This design was run with a modified .lib file in place of the original IHP SG13G2 PDK's. Gate delays, capacitances and power were changed (see the excerpt below), so these are not the results of the original IHP SG13G2. The PDK's .lef, .gds and wire RC files are unchanged.

## src/rtl/sag_pkg.sv

```systemverilog
// Shared definitions for the sheep-and-goats engines: FSM state codes,
// operation modes and the default operand width.
package sag_pkg;

  localparam int DEFAULT_WIDTH = 8;

  // Operation selector carried alongside each request and its result.
  localparam logic MODE_SAG   = 1'b0;
  localparam logic MODE_NRSAG = 1'b1;

  // Engine states, kept as plain two-bit codes so legacy blocks can share them.
  typedef logic [1:0] sagStateT;
  localparam sagStateT IDLE  = 2'd0;
  localparam sagStateT PASS1 = 2'd1;
  localparam sagStateT PASS2 = 2'd2;
  localparam sagStateT DONE  = 2'd3;

endpackage

```

## src/rtl/sag_serial_step.sv

```systemverilog
// Single-bit sheep-and-goats placement: drops one data bit into the result
// at the low pointer (control bit set) or the high pointer (control bit
// clear) and advances that pointer.
module sag_serial_step
  import sag_pkg::*;
#(
  parameter int WIDTH = DEFAULT_WIDTH,
  parameter int IDXW  = $clog2(WIDTH)
) (
  input  logic [WIDTH-1:0] res,
  input  logic             dataBit,
  input  logic             ctlBit,
  input  logic [IDXW-1:0]  j,
  input  logic [IDXW-1:0]  k,
  output logic [WIDTH-1:0] resNext,
  output logic [IDXW-1:0]  jNext,
  output logic [IDXW-1:0]  kNext
);

  // Place the bit and move exactly one of the two pointers toward the other.
  always_comb begin
    // NOTE: every output gets a default before the branch, so no path leaves
    // a value unassigned and no latch can be inferred.
    resNext = res;
    jNext   = j;
    kNext   = k;
    if (ctlBit) begin
      resNext[j] = dataBit;
      jNext      = j + 1'b1;
    end else begin
      resNext[k] = dataBit;
      kNext      = k - 1'b1;
    end
  end

endmodule

```

## src/rtl/sag_serial.sv

```systemverilog
// Bit-serial sheep-and-goats engine. SAG takes WIDTH cycles; NRSAG runs a
// second SAG pass on SAG(di,ci) with the low-popcount mask, 2*WIDTH cycles.
// Valid/ready handshakes on both the request and the result side.
module sag_serial
  import sag_pkg::*;
#(
  parameter int WIDTH = DEFAULT_WIDTH
) (
  input  logic             clk,
  input  logic             resetn,
  input  logic             in_valid,
  output logic             in_ready,
  input  logic             in_mode,
  input  logic [WIDTH-1:0] in_di,
  input  logic [WIDTH-1:0] in_ci,
  output logic             out_valid,
  input  logic             out_ready,
  output logic [WIDTH-1:0] out_do,
  output logic             out_mode,
  output logic             busy
);

  localparam int IDXW = $clog2(WIDTH);
  localparam logic [IDXW-1:0] LAST_IDX = IDXW'(WIDTH - 1);

  sagStateT         state;
  logic [WIDTH-1:0] diR;
  logic [WIDTH-1:0] ciR;
  logic [WIDTH-1:0] resR;
  logic [IDXW-1:0]  j;
  logic [IDXW-1:0]  k;
  logic [IDXW-1:0]  idx;
  logic [IDXW:0]    popcnt;
  logic             modeR;

  logic [WIDTH-1:0] stepRes;
  logic [IDXW-1:0]  stepJ;
  logic [IDXW-1:0]  stepK;
  logic [IDXW:0]    popNext;
  logic [WIDTH:0]   maskWide;
  logic [WIDTH-1:0] lowMask;
  logic             lastBit;

  // One placement unit serves both passes; the FSM only swaps its operands.
  sag_serial_step #(
    .WIDTH(WIDTH),
    .IDXW (IDXW)
  ) u_step (
    .res    (resR),
    .dataBit(diR[idx]),
    .ctlBit (ciR[idx]),
    .j      (j),
    .k      (k),
    .resNext(stepRes),
    .jNext  (stepJ),
    .kNext  (stepK)
  );

  // Running popcount and the low-popcount mask for the second NRSAG pass.
  // The mask is built one bit wider so popcount==WIDTH gives all ones.
  always_comb begin
    lastBit  = (idx == LAST_IDX);
    popNext  = popcnt + {{IDXW{1'b0}}, ciR[idx]};
    maskWide = ({{WIDTH{1'b0}}, 1'b1} << popNext) - {{WIDTH{1'b0}}, 1'b1};
    lowMask  = maskWide[WIDTH-1:0];
  end

  // Request capture, per-bit placement, pass sequencing and result hold.
  always_ff @(posedge clk or negedge resetn) begin
    // NOTE: asynchronous reset clears every register, so an aborted
    // operation leaves nothing behind that could later surface as a result.
    if (!resetn) begin
      state  <= IDLE;
      diR    <= '0;
      ciR    <= '0;
      resR   <= '0;
      j      <= '0;
      k      <= '0;
      idx    <= '0;
      popcnt <= '0;
      modeR  <= MODE_SAG;
    end else begin
      // NOTE: sequential state uses non-blocking assignments only, so later
      // assignments in a branch override earlier ones at the clock edge.
      case (state)
        IDLE: begin
          if (in_valid) begin
            diR    <= in_di;
            ciR    <= in_ci;
            modeR  <= in_mode;
            resR   <= '0;
            j      <= '0;
            k      <= LAST_IDX;
            idx    <= '0;
            popcnt <= '0;
            state  <= PASS1;
          end
        end
        PASS1: begin
          resR   <= stepRes;
          j      <= stepJ;
          k      <= stepK;
          idx    <= idx + 1'b1;
          popcnt <= popNext;
          if (lastBit) begin
            if (modeR == MODE_NRSAG) begin
              diR   <= stepRes;
              ciR   <= lowMask;
              resR  <= '0;
              j     <= '0;
              k     <= LAST_IDX;
              idx   <= '0;
              state <= PASS2;
            end else begin
              state <= DONE;
            end
          end
        end
        PASS2: begin
          resR <= stepRes;
          j    <= stepJ;
          k    <= stepK;
          idx  <= idx + 1'b1;
          if (lastBit) state <= DONE;
        end
        default: begin
          if (out_ready) state <= IDLE;
        end
      endcase
    end
  end

  // Handshake and result outputs decoded from the state.
  always_comb begin
    in_ready  = (state == IDLE);
    out_valid = (state == DONE);
    busy      = (state != IDLE);
    out_do    = out_valid ? resR : '0;
    out_mode  = out_valid & modeR;
  end

endmodule

```

## config.mk

```make
export PLATFORM = ihp-sg13g2
export DESIGN_NAME = sag_serial
export DESIGN_NICKNAME = d
export VERILOG_FILES = /design/src/rtl/sag_pkg.sv /design/src/rtl/sag_serial_step.sv /design/src/rtl/sag_serial.sv
export SDC_FILE = /design/constraint.sdc
export NUM_CORES = 1
export LEC_CHECK = 0
export ABC_AREA = 1
export BUFFER_PORTS_ARGS = -buffer_cell sg13g2_buf_2
export CORE_AREA = 20 20 117 120
export DETAILED_ROUTE_END_ITERATION = 8
export DIE_AREA = 0 0 137 140
export HOLD_SLACK_MARGIN = 0.12
export LIB_FILES = /design/modified/sg13g2_stdcell_typ_1p20V_25C.lib
export PLACE_DENSITY_LB_ADDON = 0.05
export REMOVE_ABC_BUFFERS = 1
export SLEW_MARGIN = 20
export SYNTH_ARGS = -nofsm -noshare
export SYNTH_HDL_FRONTEND = slang
export SYNTH_SLANG_ARGS = --single-unit
```

## constraint.sdc

```tcl
create_clock -name clk -period 2.8 [get_ports clk]
set_input_delay 0.28 -clock clk [delete_from_list [all_inputs] [get_ports clk]]
set_output_delay 0.28 -clock clk [all_outputs]
set_load 0.03 [all_outputs]
```

## ihp-sg13g2_excerpts/config.mk

```make
# Excerpt of ihp-sg13g2/config.mk
# The design's config.mk overrides what is set with ?=.
export DONT_USE_CELLS += \
sg13g2_lgcp_1 \
sg13g2_sighold \
sg13g2_slgcp_1 \
sg13g2_dfrbp_2
export IO_PLACER_V ?= Metal2
export IO_PLACER_H ?= Metal3
export CORE_MARGIN ?= 17.5
export PLACE_DENSITY ?= 0.65
export MIN_ROUTING_LAYER    ?= Metal2
export MAX_ROUTING_LAYER    ?= Metal5
```

## ihp-sg13g2_excerpts/tech.lef

```lef
# Excerpt of ihp-sg13g2/lef/sg13g2_tech.lef
LAYER Metal2
  TYPE ROUTING ;
  DIRECTION VERTICAL ;
  PITCH 0.48 ;
  WIDTH 0.20 ;
END Metal2
LAYER Metal3
  TYPE ROUTING ;
  DIRECTION HORIZONTAL ;
  PITCH 0.42 ;
  WIDTH 0.20 ;
END Metal3
LAYER Metal4
  TYPE ROUTING ;
  DIRECTION VERTICAL ;
  PITCH 0.48 ;
  WIDTH 0.20 ;
END Metal4
LAYER Metal5
  TYPE ROUTING ;
  DIRECTION HORIZONTAL ;
  PITCH 0.42 ;
  WIDTH 0.20 ;
END Metal5
# Excerpt of ihp-sg13g2/lef/sg13g2_stdcell.lef
SITE CoreSite
  CLASS CORE ;
  SIZE 0.48 BY 3.78 ;
END CoreSite
```

## ihp-sg13g2_excerpts/setRC.tcl

```tcl
# Excerpt of ihp-sg13g2/setRC.tcl
# kohm/um and pF/um, for estimates until the routed wires are extracted.
set_layer_rc -layer Metal2 -resistance 2.53519E-03 -capacitance 1.69121E-04
set_layer_rc -layer Metal3 -resistance 1.54329E-03 -capacitance 1.82832E-04
set_layer_rc -layer Metal4 -resistance 6.31424E-04 -capacitance 1.66454E-04
set_layer_rc -layer Metal5 -resistance 6.84051E-04 -capacitance 8.57431E-05
set_wire_rc -signal -resistance 2.07259E-03 -capacitance 1.73072E-04
set_wire_rc -clock -resistance 2.48603E-03 -capacitance 1.44812E-04
```

## ihp-sg13g2_excerpts/modified/cells.lib

```liberty
/* Modified .lib (not the original IHP SG13G2 values) */
/* Excerpt of the modified library that the flow read. It holds, for a selection of cell families,
   the type with the most total area after synthesis of run 1. It also covers part of the worst
   setup path after layout of run 1. Delay tables are given for some arcs of that path, cut to the
   rows and columns near its slews and loads. Where several tables fit an arc's edges, the slowest
   sets its delay; tables that set no delay on this path are left out. Further tables are examples,
   with their first few index points only. Other cells, attributes and tables are omitted. */
/* /design/modified/sg13g2_stdcell_typ_1p20V_25C.lib (modified) */
library (sg13g2_stdcell_typ_1p20V_25C) {
  delay_model : table_lookup;
  capacitive_load_unit (1,pf);
  leakage_power_unit : "1pW";
  time_unit : "1ns";
  voltage_unit : "1V";
  input_threshold_pct_fall : 50;
  input_threshold_pct_rise : 50;
  nom_voltage : 1.2;
  output_threshold_pct_fall : 50;
  output_threshold_pct_rise : 50;
  slew_lower_threshold_pct_fall : 20;
  slew_lower_threshold_pct_rise : 20;
  slew_upper_threshold_pct_fall : 80;
  slew_upper_threshold_pct_rise : 80;
  power_lut_template (POWER_7x7ds1) {
    variable_1 : input_transition_time;
    variable_2 : total_output_net_capacitance;
  }
  lu_table_template (TIMING_DELAY_7x7ds1) {
    variable_1 : input_net_transition;
    variable_2 : total_output_net_capacitance;
  }
  power_lut_template (passive_POWER_7x1ds1) {
    variable_1 : input_transition_time;
  }
  cell (sg13g2_a21oi_1) {
    area : 9.072;
    cell_leakage_power : 54.949;
    pin (Y) {
      direction : "output";
      function : "!((A1*A2)+B1)";
    }
    pin (A1) {
      direction : "input";
      capacitance : 0.00331531;
    }
    pin (A2) {
      direction : "input";
      capacitance : 0.00335444;
    }
    pin (B1) {
      direction : "input";
      capacitance : 0.00316612;
    }
  }
  cell (sg13g2_a22oi_1) {
    area : 10.8486;
    pin (Y) {
      direction : "output";
      function : "!((A1*A2)+(B1*B2))";
      timing () {
        related_pin : "B2";
        timing_sense : negative_unate;
        timing_type : combinational;
        when : "(A1 * !A2)";
        cell_fall (TIMING_DELAY_7x7ds1) {
          index_1 ("0.0186, 0.0966");
          index_2 ("0.001, 0.0234, 0.039");
          values ( \
            "0.0242219, 0.0899556, 0.134776", \
            "0.0418952, 0.119293, 0.164598" \
          );
        }
      }
    }
    pin (A1) {
      direction : "input";
      capacitance : 0.00341397;
    }
    pin (A2) {
      direction : "input";
      capacitance : 0.00340526;
    }
    pin (B1) {
      direction : "input";
      capacitance : 0.00334166;
    }
    pin (B2) {
      direction : "input";
      capacitance : 0.00331693;
    }
  }
  cell (sg13g2_buf_1) {
    area : 7.2576;
    pin (X) {
      direction : "output";
      function : "A";
      timing () {
        related_pin : "A";
        timing_sense : positive_unate;
        timing_type : combinational;
        cell_rise (TIMING_DELAY_7x7ds1) {
          index_1 ("0.0966, 0.174, 0.3294");
          index_2 ("0.0234, 0.039, 0.0648");
          values ( \
            "0.0910291, 0.117654, 0.161461", \
            "0.104175, 0.130749, 0.17463", \
            "0.123649, 0.150173, 0.193856" \
          );
        }
      }
    }
    pin (A) {
      direction : "input";
      capacitance : 0.00201442;
    }
  }
  cell (sg13g2_buf_16) {
    area : 45.36;
    cell_leakage_power : 581.864;
    pin (X) {
      direction : "output";
      function : "A";
    }
    pin (A) {
      direction : "input";
      capacitance : 0.0151744;
    }
  }
  cell (sg13g2_dfrbpq_1) {
    area : 48.9888;
    cell_leakage_power : 428.833;
    pin (Q) {
      direction : "output";
      function : "IQ";
      timing () {
        related_pin : "CLK";
        timing_sense : non_unate;
        timing_type : rising_edge;
        cell_rise (TIMING_DELAY_7x7ds1) {
          index_1 ("0.0186, 0.0966");
          index_2 ("0.001, 0.0234, 0.039");
          values ( \
            "0.12505, 0.177245, 0.211898", \
            "0.155106, 0.207762, 0.242507" \
          );
        }
      }
    }
    pin (CLK) {
      direction : "input";
      capacitance : 0.00337901;
      internal_power () {
        rise_power (passive_POWER_7x1ds1) {
          index_1 ("0.0186, 0.0966");
          values ( \
            "0.00684902, 0.00660951" \
          );
        }
      }
    }
    pin (D) {
      direction : "input";
      capacitance : 0.00173194;
    }
    pin (RESET_B) {
      direction : "input";
      capacitance : 0.00620573;
    }
    ff (IQ,IQN) {
      clear : "RESET_B'";
      clocked_on : "CLK";
      next_state : "D";
    }
  }
  cell (sg13g2_inv_1) {
    area : 5.4432;
    cell_leakage_power : 41.5821;
    pin (Y) {
      direction : "output";
      function : "!(A)";
    }
    pin (A) {
      direction : "input";
      capacitance : 0.00246601;
    }
  }
  cell (sg13g2_inv_4) {
    area : 10.8864;
    pin (Y) {
      direction : "output";
      function : "!(A)";
      timing () {
        related_pin : "A";
        timing_sense : negative_unate;
        timing_type : combinational;
        cell_fall (TIMING_DELAY_7x7ds1) {
          index_1 ("0.0186, 0.0966, 0.174");
          index_2 ("0.001, 0.0936");
          values ( \
            "0.0144755, 0.0641817", \
            "0.0284625, 0.104733", \
            "0.0355412, 0.134948" \
          );
        }
      }
    }
    pin (A) {
      direction : "input";
      capacitance : 0.00965015;
    }
  }
  cell (sg13g2_mux2_1) {
    area : 18.144;
    cell_leakage_power : 123.169;
    pin (X) {
      direction : "output";
      function : "(!S*A0)+(S*A1)";
      timing () {
        related_pin : "A0";
        timing_sense : positive_unate;
        timing_type : combinational;
        cell_rise (TIMING_DELAY_7x7ds1) {
          index_1 ("0.0186, 0.0966, 0.174");
          index_2 ("0.001, 0.0234");
          values ( \
            "0.0707639, 0.134018", \
            "0.102573, 0.166126", \
            "0.12422, 0.188572" \
          );
        }
      }
    }
    pin (A0) {
      direction : "input";
      capacitance : 0.00244688;
    }
    pin (A1) {
      direction : "input";
      capacitance : 0.00253846;
    }
    pin (S) {
      direction : "input";
      capacitance : 0.00444427;
    }
  }
  cell (sg13g2_nand2_2) {
    area : 10.8864;
    pin (Y) {
      direction : "output";
      function : "!(A*B)";
      timing () {
        related_pin : "A";
        timing_sense : negative_unate;
        timing_type : combinational;
        cell_rise (TIMING_DELAY_7x7ds1) {
          index_1 ("0.0186, 0.0966");
          index_2 ("0.001, 0.0468, 0.078");
          values ( \
            "0.0212626, 0.0901608, 0.135269", \
            "0.0405308, 0.134526, 0.181199" \
          );
        }
      }
    }
    pin (A) {
      direction : "input";
      capacitance : 0.00520021;
    }
    pin (B) {
      direction : "input";
      capacitance : 0.00531321;
    }
  }
  cell (sg13g2_nand3_1) {
    area : 9.072;
    cell_leakage_power : 42.7206;
    pin (Y) {
      direction : "output";
      function : "!(A*B*C)";
    }
    pin (A) {
      direction : "input";
      capacitance : 0.00267819;
    }
    pin (B) {
      direction : "input";
      capacitance : 0.00279883;
    }
    pin (C) {
      direction : "input";
      capacitance : 0.00277063;
    }
  }
  cell (sg13g2_nor2_1) {
    area : 7.2576;
    cell_leakage_power : 31.5109;
    pin (Y) {
      direction : "output";
      function : "!(A+B)";
      timing () {
        related_pin : "B";
        timing_sense : negative_unate;
        timing_type : combinational;
        cell_rise (TIMING_DELAY_7x7ds1) {
          index_1 ("0.0186, 0.0966");
          index_2 ("0.001, 0.0234, 0.039");
          values ( \
            "0.0343804, 0.162847, 0.250238", \
            "0.0565688, 0.197092, 0.28458" \
          );
        }
        cell_fall (TIMING_DELAY_7x7ds1) {
          index_1 ("0.0966, 0.174");
          index_2 ("0.001, 0.0234, 0.039");
          values ( \
            "0.0419006, 0.116188, 0.152475", \
            "0.0529073, 0.149532, 0.192242" \
          );
        }
      }
      internal_power () {
        related_pin : "B";
        rise_power (POWER_7x7ds1) {
          index_1 ("0.0186, 0.0966, 0.174");
          index_2 ("0.001, 0.0234");
          values ( \
            "0.00152439, 0.00180951", \
            "0.00146746, 0.00163666", \
            "0.00157262, 0.00162156" \
          );
        }
      }
    }
    pin (A) {
      direction : "input";
      capacitance : 0.00346638;
    }
    pin (B) {
      direction : "input";
      capacitance : 0.00332773;
    }
  }
  cell (sg13g2_o21ai_1) {
    area : 9.072;
    cell_leakage_power : 64.5864;
    pin (Y) {
      direction : "output";
      function : "!((A1+A2)*B1)";
      timing () {
        related_pin : "A1";
        timing_sense : negative_unate;
        timing_type : combinational;
        cell_rise (TIMING_DELAY_7x7ds1) {
          index_1 ("0.0186, 0.0966");
          index_2 ("0.001, 0.0234, 0.039");
          values ( \
            "0.0534732, 0.178902, 0.264787", \
            "0.0762786, 0.204826, 0.290938" \
          );
        }
      }
      internal_power () {
        related_pin : "B1";
        rise_power (POWER_7x7ds1) {
          index_1 ("0.0186, 0.0966");
          index_2 ("0.001, 0.0234");
          values ( \
            "0.00172614, 0.00224959", \
            "0.00156982, 0.00200902" \
          );
        }
      }
    }
    pin (A1) {
      direction : "input";
      capacitance : 0.00273096;
    }
    pin (A2) {
      direction : "input";
      capacitance : 0.00270589;
    }
    pin (B1) {
      direction : "input";
      capacitance : 0.0025998;
    }
  }
  cell (sg13g2_or2_1) {
    area : 9.072;
    cell_leakage_power : 91.916;
    pin (X) {
      direction : "output";
      function : "(A+B)";
      timing () {
        related_pin : "A";
        timing_sense : positive_unate;
        timing_type : combinational;
        cell_rise (TIMING_DELAY_7x7ds1) {
          index_1 ("0.0186, 0.0966");
          index_2 ("0.001, 0.0234, 0.039");
          values ( \
            "0.0394567, 0.0856387, 0.116042", \
            "0.0654713, 0.11202, 0.14246" \
          );
        }
      }
    }
    pin (A) {
      direction : "input";
      capacitance : 0.00224656;
    }
    pin (B) {
      direction : "input";
      capacitance : 0.00209038;
    }
  }
}
```

Results with the modified .lib:
**Use of the excerpt's cells after synthesis of run 1**

Cells by type:

| library cell | number | area (um^2) |
|---|---|---|
| dfrbpq_1 | 40 | 1959.6 |
| o21ai_1 | 44 | 399.2 |
| nor2_1 | 50 | 362.9 |
| a21oi_1 | 37 | 335.7 |
| inv_1 | 55 | 299.4 |
| nand3_1 | 27 | 244.9 |
| a22oi_1 | 19 | 206.1 |
| buf_16 | 2 | 90.7 |
| nand2_2 | 3 | 32.7 |
| buf_1 | 4 | 29.0 |
| mux2_1 | 1 | 18.1 |
| inv_4 | 1 | 10.9 |
| or2_1 | 1 | 9.1 |
| other types (13) | 67 | 624.2 |
| total | 351 | 4622.4 |

**Slew, load and delay along the final worst setup path of run 1**

Extracted parasitics: loads include the wires, and delays are computed at the effective capacitance, not at the whole load.

- Path kind: register -> register
- Clock arrival at the launching flip-flop: 0.1269 ns

Arcs:

| library cell | timing arc | edges | input wire delay (ns) | input transition (ns) | load (pF) | cell delay (ns) | arrival at the output (ns) |
|---|---|---|---|---|---|---|---|
| dfrbpq_1 | CLK to Q | rise to rise | 0.0000 | 0.0260 | 0.0328 | 0.2009 | 0.3278 |
| buf_1 | A to X | rise to rise | 0.0004 | 0.1109 | 0.0356 | 0.1140 | 0.4422 |
| inv_4 | A to Y | rise to fall | 0.0003 | 0.0919 | 0.0248 | 0.0467 | 0.4893 |
| nand2_2 | A to Y | fall to rise | 0.0001 | 0.0322 | 0.0080 | 0.0358 | 0.5252 |
| inv_1 | A to Y | rise to fall | 0.0000 | 0.0456 | 0.0225 | 0.0757 | 0.6010 |
| a21oi_1 | A2 to Y | fall to rise | 0.0003 | 0.0708 | 0.0092 | 0.0861 | 0.6873 |
| a21oi_2 | A1 to Y | rise to fall | 0.0001 | 0.0711 | 0.0175 | 0.0652 | 0.7526 |
| nor3_1 | B to Y | fall to rise | 0.0003 | 0.0517 | 0.0104 | 0.1614 | 0.9144 |
| nor2_1 | B to Y | rise to fall | 0.0001 | 0.1599 | 0.0160 | 0.1127 | 1.0272 |
| a21oi_1 | B1 to Y | fall to rise | 0.0002 | 0.0839 | 0.0161 | 0.1130 | 1.1404 |
| a21oi_2 | A2 to Y | rise to fall | 0.0002 | 0.1135 | 0.0151 | 0.0744 | 1.2149 |
| nor2_1 | B to Y | fall to rise | 0.0002 | 0.0524 | 0.0087 | 0.0897 | 1.3049 |
| a22oi_1 | B2 to Y | rise to fall | 0.0001 | 0.0883 | 0.0025 | 0.0451 | 1.3501 |

- Arrival: 1.3501 ns
- Data required time: 2.8329 ns
- Setup slack: 1.4828 ns

Results with the modified .lib:
==> summary.txt, run 1 <==
CTS
  – CTS H-Tree Depth: 3
  – # clock sinks: 40
  – Post-CTS Setup Inserts: 0
  – Clock Path Buffers: 2
  – CTS tree: built
  – Reg clk slew, reported paths: roughly 30 ps
  – Skew-Pair Late Insertion Delay: 130 ps
  – Cts repair resizes: 0
  – Root buf cell: buf_4
  – Hold buffer count at cts: 0
  – Num CTS Buffers: 9

Outcome
  – Status: finished clean

Global route
  – GR Metal3 Demand/Resource: 10.4%
  – Metal2 Usage GRT: ~18%
  – Total congestion overflow: 0
  – Initial antenna violation count: 0
  – Routing usage on Metal4: 0.0985%
  – Top Usage Layer GRT: Metal2
  – First-pass GRT wire length: roughly 15000 um
  – Vias in the first global route: ~2400
  – GRT Overall Usage: 6.93%
  – Largest net degree at the start of global routing: 9

Synth
  – Avg Inst Size Synth: about 13 sq um
  – Distinct cell type count after synthesis: 26
  – Synth area leader: dfrbpq_1
  – Most frequently used flop master after synthesis: dfrbpq_1
  – Largest cells by area after synthesis: dfrbpq_1 42%, o21ai_1 8.6%, nor2_1 7.9%
  – Mapped cell area: 0.00462 sq mm
  – Share of the synthesized area in the top cell type: a little over two fifths
  – Synth warnings: 1
  – Seq/Total Area, Yosys: 42.4%
  – Cells after Synth: 351
  – #FFs+latches synth: 40

Setup path
  – FF-to-FF End: ciR[0]
  – Crit Path Class: reg2reg
  – Reg2reg setup slack: 1480 ps
  – Worst R2R Path Depth: 12
  – RR Startpoint: idx[0]
  – Crit. Startpoint: idx[0]
  – Nature of the critical path startpoint: flip-flop
  – WP data arrival: 1350 ps
  – CP endpoint kind: flip-flop
  – Worst-path maximum fanout: 8
  – Required time of the worst setup path: approximately 2800 ps

Finish
  – Fraction of layout cells with a size suffix above 1: ~16%
  – Commonest non-fill, non-tap cell in the layout: inv_1
  – Inserted Diodes: 0
  – Final instance count without filler cells: a little over 400
  – # nets final: 427
  – Area growth from synthesis to layout: 9.11%
  – Most frequent cells in the layout: 55 x inv_1, 50 x nor2_1, 44 x o21ai_1, 40 x dfrbpq_1, 37 x a21oi_1
  – Post-route cell area: 0.00504 sq mm

Timing
  – Clock Skews: roughly 3.9 ps
  – Final setup vio count: 0
  – RSZ-0062 raised after global routing: false
  – Final hold slack: about 240 ps
  – Setup TNS: 0 ps
  – Fin. Hold Viols: 0
  – Final period util: a little under half
  – Pins over their fanout limit: 0
  – Relative slew slack: 83.5%
  – Slew Limit Fails: 0
  – Tmin final: ~1300 ps
  – Worst-Margin Slew: ~410 ps
  – Fmax achieved: ~760 MHz

Die
  – Die width: 137 um
  – IO Pins: 33
  – Die area: 0.0192 sq mm
  – Num rows: 25
  – Die span in y: roughly 140 um
  – Well Taps: 0
  – Initial core utilization: 50.7%
  – Core Region: 0.00912 sq mm

Placed design
  – GPL Wtd Cong: approximately 0.51
  – Post-Place Cells: ~400
  – DP HPWL: 7410 um
  – Area post-placement: between 0.004 and 0.005 sq mm
  – PortBufs: 32

Drt
  – DRC: 0
  – Wire length per cell: ~23 um
  – Drt via density: 6.10
  – Antenna viol nets, final: 0
  – DRT Pass-1 Iters: 4
  – Final wirelength: around 9000 um
  – Routed via count: ~2500
  – Initial DRC Count: 179

Hold path
  – Hold Path Depth: 2
  – Hold crit path type: reg2reg
  – Critical hold path startpoint: diR[7]
  – Hold Path End: diR[7]

Power and ir drop
  – LEAKAGE: ~130 nW
  – Pwr per Cell Area: between 400 and 500 mW/mm^2
  – VDD IR max: 5.88 mV

Run
  – Max_cap viols: 0
==> report_power, final <==
part	switching [mW]	internal, mW
Combinational	0.885	0.352
Clock	0.138	0.0962
Sequential	0.117	0.693
Total	1.14	1.14
==> sequential cells by signal, summed over array words and instances, names as in the netlist <==
signal  cells
ciR         8
diR         8
resR        8
popcnt      4
idx         3
j           3
k           3
state       2
modeR       1
==> layout make-up <==
type,instances,area [sq um]
clock buffers,9,131
repair buffers,53,443
multi-input cells,241,2150
fillers,549,4070
flip-flops and latches,40,1960
inverters,61,357
==> kinds of logic (layout without fill, tap and decap cells) <==
family,count (synthesis),in the layout,share of synthesized area (%)
AND/OR/NAND/NOR,133,133,23.7
flip-flops,40,40,42.4
AO/OA/AOI/OAI,107,107,22.5
multiplexers,1,1,0.393
buffers and inverters,70,123,11.0
==> through the flow <==
| stage | utilization, % | setup WS, ps | power, mW |
|---|---|---|---|
| after global placement | 53.9 | 1500 | 2.03 |
| after global routing | 55.3 | 1340 | 2.50 |
| after floorplan | - | 1510 | 1.65 |
| after CTS | 55.3 | 1470 | 2.30 |
| after detailed placement | 53.9 | 1470 | 2.05 |
| final | 55.3 | 1480 | 2.28 |
==> layer usage <==
metal | vias to the layer above | wire [um]
Metal5 | - | 0
Metal4 | 0 | 498
Metal2 | 1104 | 4850
Metal3 | 56 | 3910
Metal1 | 1306 | -
==> critical path: stages (launching register included) <==
cell and delay, ps:
dfrbpq_1 200, buf_1 110, inv_4 50, nand2_2 40
inv_1 80, a21oi_1 90, a21oi_2 70, nor3_1 160
nor2_1 110, a21oi_1 110, a21oi_2 70, nor2_1 90
a22oi_1 50
==> worst max-delay path by stage <==
| stage | end | depth (start not counted) | slack (ps) |
|---|---|---|---|
| after floorplan | ciR[7] | 9 | 1510 |
| after global placement | diR[4] | 15 | 1500 |
| after detailed placement | diR[4] | 15 | 1470 |
| after CTS | diR[4] | 15 | 1470 |
| after global routing | diR[4] | 15 | 1340 |
| final | ciR[0] | 12 | 1480 |
==> cells in the mapped netlist (all sizes together) (2+ instances only) <==
cell type and count:
buf 9, a22oi 19, nor3 4, a21oi 41, nand2 35, inv 61
nor2b 6, dfrbpq 40, a21o 2, nand3 27, o21ai 44, nor2 59
Note: power is estimated with default switching activity, not from simulation.
==> run 2, diff against run 1 <==
==> constraint.sdc (replaced) <==
create_clock -name clk -period 1.1 [get_ports clk]
set_input_delay 0.11 -clock clk [delete_from_list [all_inputs] [get_ports clk]]
set_output_delay 0.11 -clock clk [all_outputs]
set_load 0.03 [all_outputs]
Results with the modified .lib:
==> summary.txt, run 2 (synthesis results as in run 1) <==
Outcome
  – Status: complete, but fails checks
  – Failing checks: negative setup slack

Finish
  – Area growth from synthesis to layout: 22.8%
  – Commonest non-fill, non-tap cell in the layout: buf_1
  – Final core occ: 62.2% (+6.9 points)
  – Inserted Diodes: 0 (unchanged)
  – # nets final: 480 (+12%)
  – Most frequent cells in the layout: 54 x buf_1, 52 x inv_1, 44 x o21ai_1, 40 x nor2_1
  – Fillers: 525 (-4.4%)
  – Fraction of layout cells with a size suffix above 1: 23.2% (+7.1 points)
  – Final instance count without filler cells: 457 (+13%)
  – Largest regs: ciR x8, diR x8, resR x8

Power and ir drop
  – VDD IR max: 12.7 mV (+120%)
  – Tot Pwr: 6.53 mW (+190%)
  – LEAKAGE: 115 nW (-11%)
  – Pwr per Cell Area: 1150 mW/mm^2 (+150%)

CTS
  – Skew-Pair Late Insertion Delay: 130 ps (about the same)
  – Reg clk slew, reported paths: 30 ps (about the same)
  – Num CTS Buffers: 9 (unchanged)
  – Clock Path Buffers: 2 (unchanged)
  – Root buf cell: buf_4
  – # clock sinks: 40 (unchanged)
  – CTS H-Tree Depth: 3 (unchanged)
  – CTS tree: built

Hold path
  – Critical hold path startpoint: in_di[5]
  – Hold crit path type: in2reg
  – Hold Path End: diR[5]
  – Hold Path Depth: 3 (+1)

Setup path
  – Reg2reg setup slack: -10 ps (-1500 ps)
  – Worst-path maximum fanout: 7 (-1)
  – WP data arrival: 1150 ps (-200 ps)
  – RR Startpoint: idx[0]
  – Crit path top cell by count: a21oi_2
  – Crit Path Class: reg2reg
  – FF-to-FF End: ciR[4]
  – CP max-delay cell: dfrbpq_2
  – CP endpoint kind: flip-flop
  – Crit-path cells: inv_4 -> nand2_2 -> buf_1 -> inv_4 -> a21oi_2 -> a21oi_2 -> o21ai_1 -> nor2b_2 -> a21oi_2 -> nor2_2 -> o21ai_1 -> nor2b_1 -> a21oi_1
  – Worst R2R Path Depth: 13 (+1)
  – Required time of the worst setup path: 1140 ps (-1690 ps)
  – Nature of the critical path startpoint: flip-flop
  – Crit-path max cell delay: 170 ps (-30 ps)

Drt
  – Drt via density: 5.91 (-3.2%)
  – Antenna viol nets, final: 0 (unchanged)
  – Routed via count: 2700 (+9.5%)
  – Total length of routed Metal3 wires: 4100 um (+5.0%)
  – DR WL Metal4: 487 um (-2.2%)
  – DRT Pass-1 Iters: 4 (unchanged)
  – DRC: 0 (unchanged)
  – Final wirelength: 10100 um (+9.7%)
  – Wl on Metal2: 5530 um (+14%)
  – Initial DRC Count: 178 (-0.56%)
  – Wire length per cell: 22.2 um (-3.1%)

Timing
  – Clock Skews: 4.06 ps (+0.123 ps)
  – Final hold slack: 130 ps (-107 ps)
  – RSZ-0062 raised after global routing: true
  – Worst-Margin Slew: 195 ps (-219 ps)
  – Fmax achieved: 898 MHz (+18%)
  – Final period util: 101% (+54 points)
  – Final worst slack: -13.2 ps (-1500 ps)
  – Fin. Hold Viols: 0 (unchanged)
  – Tmin final: 1110 ps (-204 ps)
  – Setup TNS: -22.2 ps (-22.2 ps)
  – Slew Limit Fails: 0 (unchanged)
  – Relative slew slack: 92.2% (+8.7 points)
  – Pins over their fanout limit: 0 (unchanged)
  – Final setup vio count: 4 (+4)

Die
  – Num rows: 25 (unchanged)
  – Initial core utilization: 50.7% (unchanged)
  – Well Taps: 0 (unchanged)
  – Die span in y: 140 um (unchanged)
  – Die width: 137 um (unchanged)
  – Die area: 0.0192 sq mm (unchanged)
  – Core Region: 0.00912 sq mm (unchanged)
  – IO Pins: 33 (unchanged)

Placed design
  – GPL Wtd Cong: 0.509 (+0.43%)
  – PortBufs: 32 (unchanged)
  – Post-Place Cells: 414 (+4.8%)
  – DP HPWL: 7600 um (+2.5%)

Global route
  – GRT Overall Usage: 6.99% (+0.063 points)
  – Total congestion overflow: 0 (unchanged)
  – First-pass GRT wire length: 15200 um (+1.5%)
  – Vias in the first global route: 2503 (+2.2%)
  – Largest net degree at the start of global routing: 9 (unchanged)
  – Initial antenna violation count: 0 (unchanged)

Run
  – Max_cap viols: 0 (unchanged)
-- run 2: worst max-delay path by stage --
stage / start / slack [ps] / endpoint / depth (start not counted)
after floorplan: state[1] / -190 / ciR[7] / 9
after global placement: idx[0] / -80 / ciR[6] / 11
after detailed placement: idx[0] / -70 / ciR[6] / 11
after CTS: idx[1] / 8 / ciR[6] / 12
after global routing: idx[1] / -90 / ciR[4] / 13
final: idx[0] / -10 / ciR[4] / 13
-- run 2: metrics by stage --
stage | worst slack, ps | instance area (sq um)
after floorplan | -185 | 4470
after global placement | -84.1 | 5090
after detailed placement | -68.6 | 5090
after CTS | 8.06 | 5340
after global routing | -94.6 | 5680
final | -13.2 | 5680
-- run 2: critical path, delay by kind of cell (launching register included) --
kind | cells | cell delay (ps)
buffers and inverters | 3 | 120
DFF | 1 | 170
AOI/OAI and AO/OA | 6 | 410
and+or+nand+nor | 4 | 310
-- run 2: per-layer routing --
metal	up-vias	GRT usage (%)	part of all wire, %
Metal3	76	10.2	40
Metal5	-	0	0.28
Metal4	2	0	4.8
Metal2	1213	18.9	54
Metal1	1409	-	-
-- run 2: cell type report --
| type | instances | area, sq um | share of cell area, % |
|---|---|---|---|
| clock buffer | 9 | 131 | 2.30 |
| inverter | 61 | 370 | 6.52 |
| multi-input combinational | 241 | 2260 | 39.8 |
| sequential | 40 | 1960 | 34.6 |
| timing repair buffer | 106 | 956 | 16.8 |
-- run 2: repair_timing --
action | 4_1_cts | 5_1_grt
gates resized for setup | 2 | 34
hold buffers | 7 | 0
pin swaps | 0 | 27
setup buffers | 0 | 27
endpoints found under the setup margin | 19 | 24
endpoints found under the hold margin | 9 | 0
cloned | 0 | 0
-- run 2: report_power, final --
group / internal (mW) / total [mW] / switching [mW]
Sequential: 1.77 / 2.07 / 0.305
Clock: 0.245 / 0.606 / 0.360
Combinational: 1.32 / 3.85 / 2.53
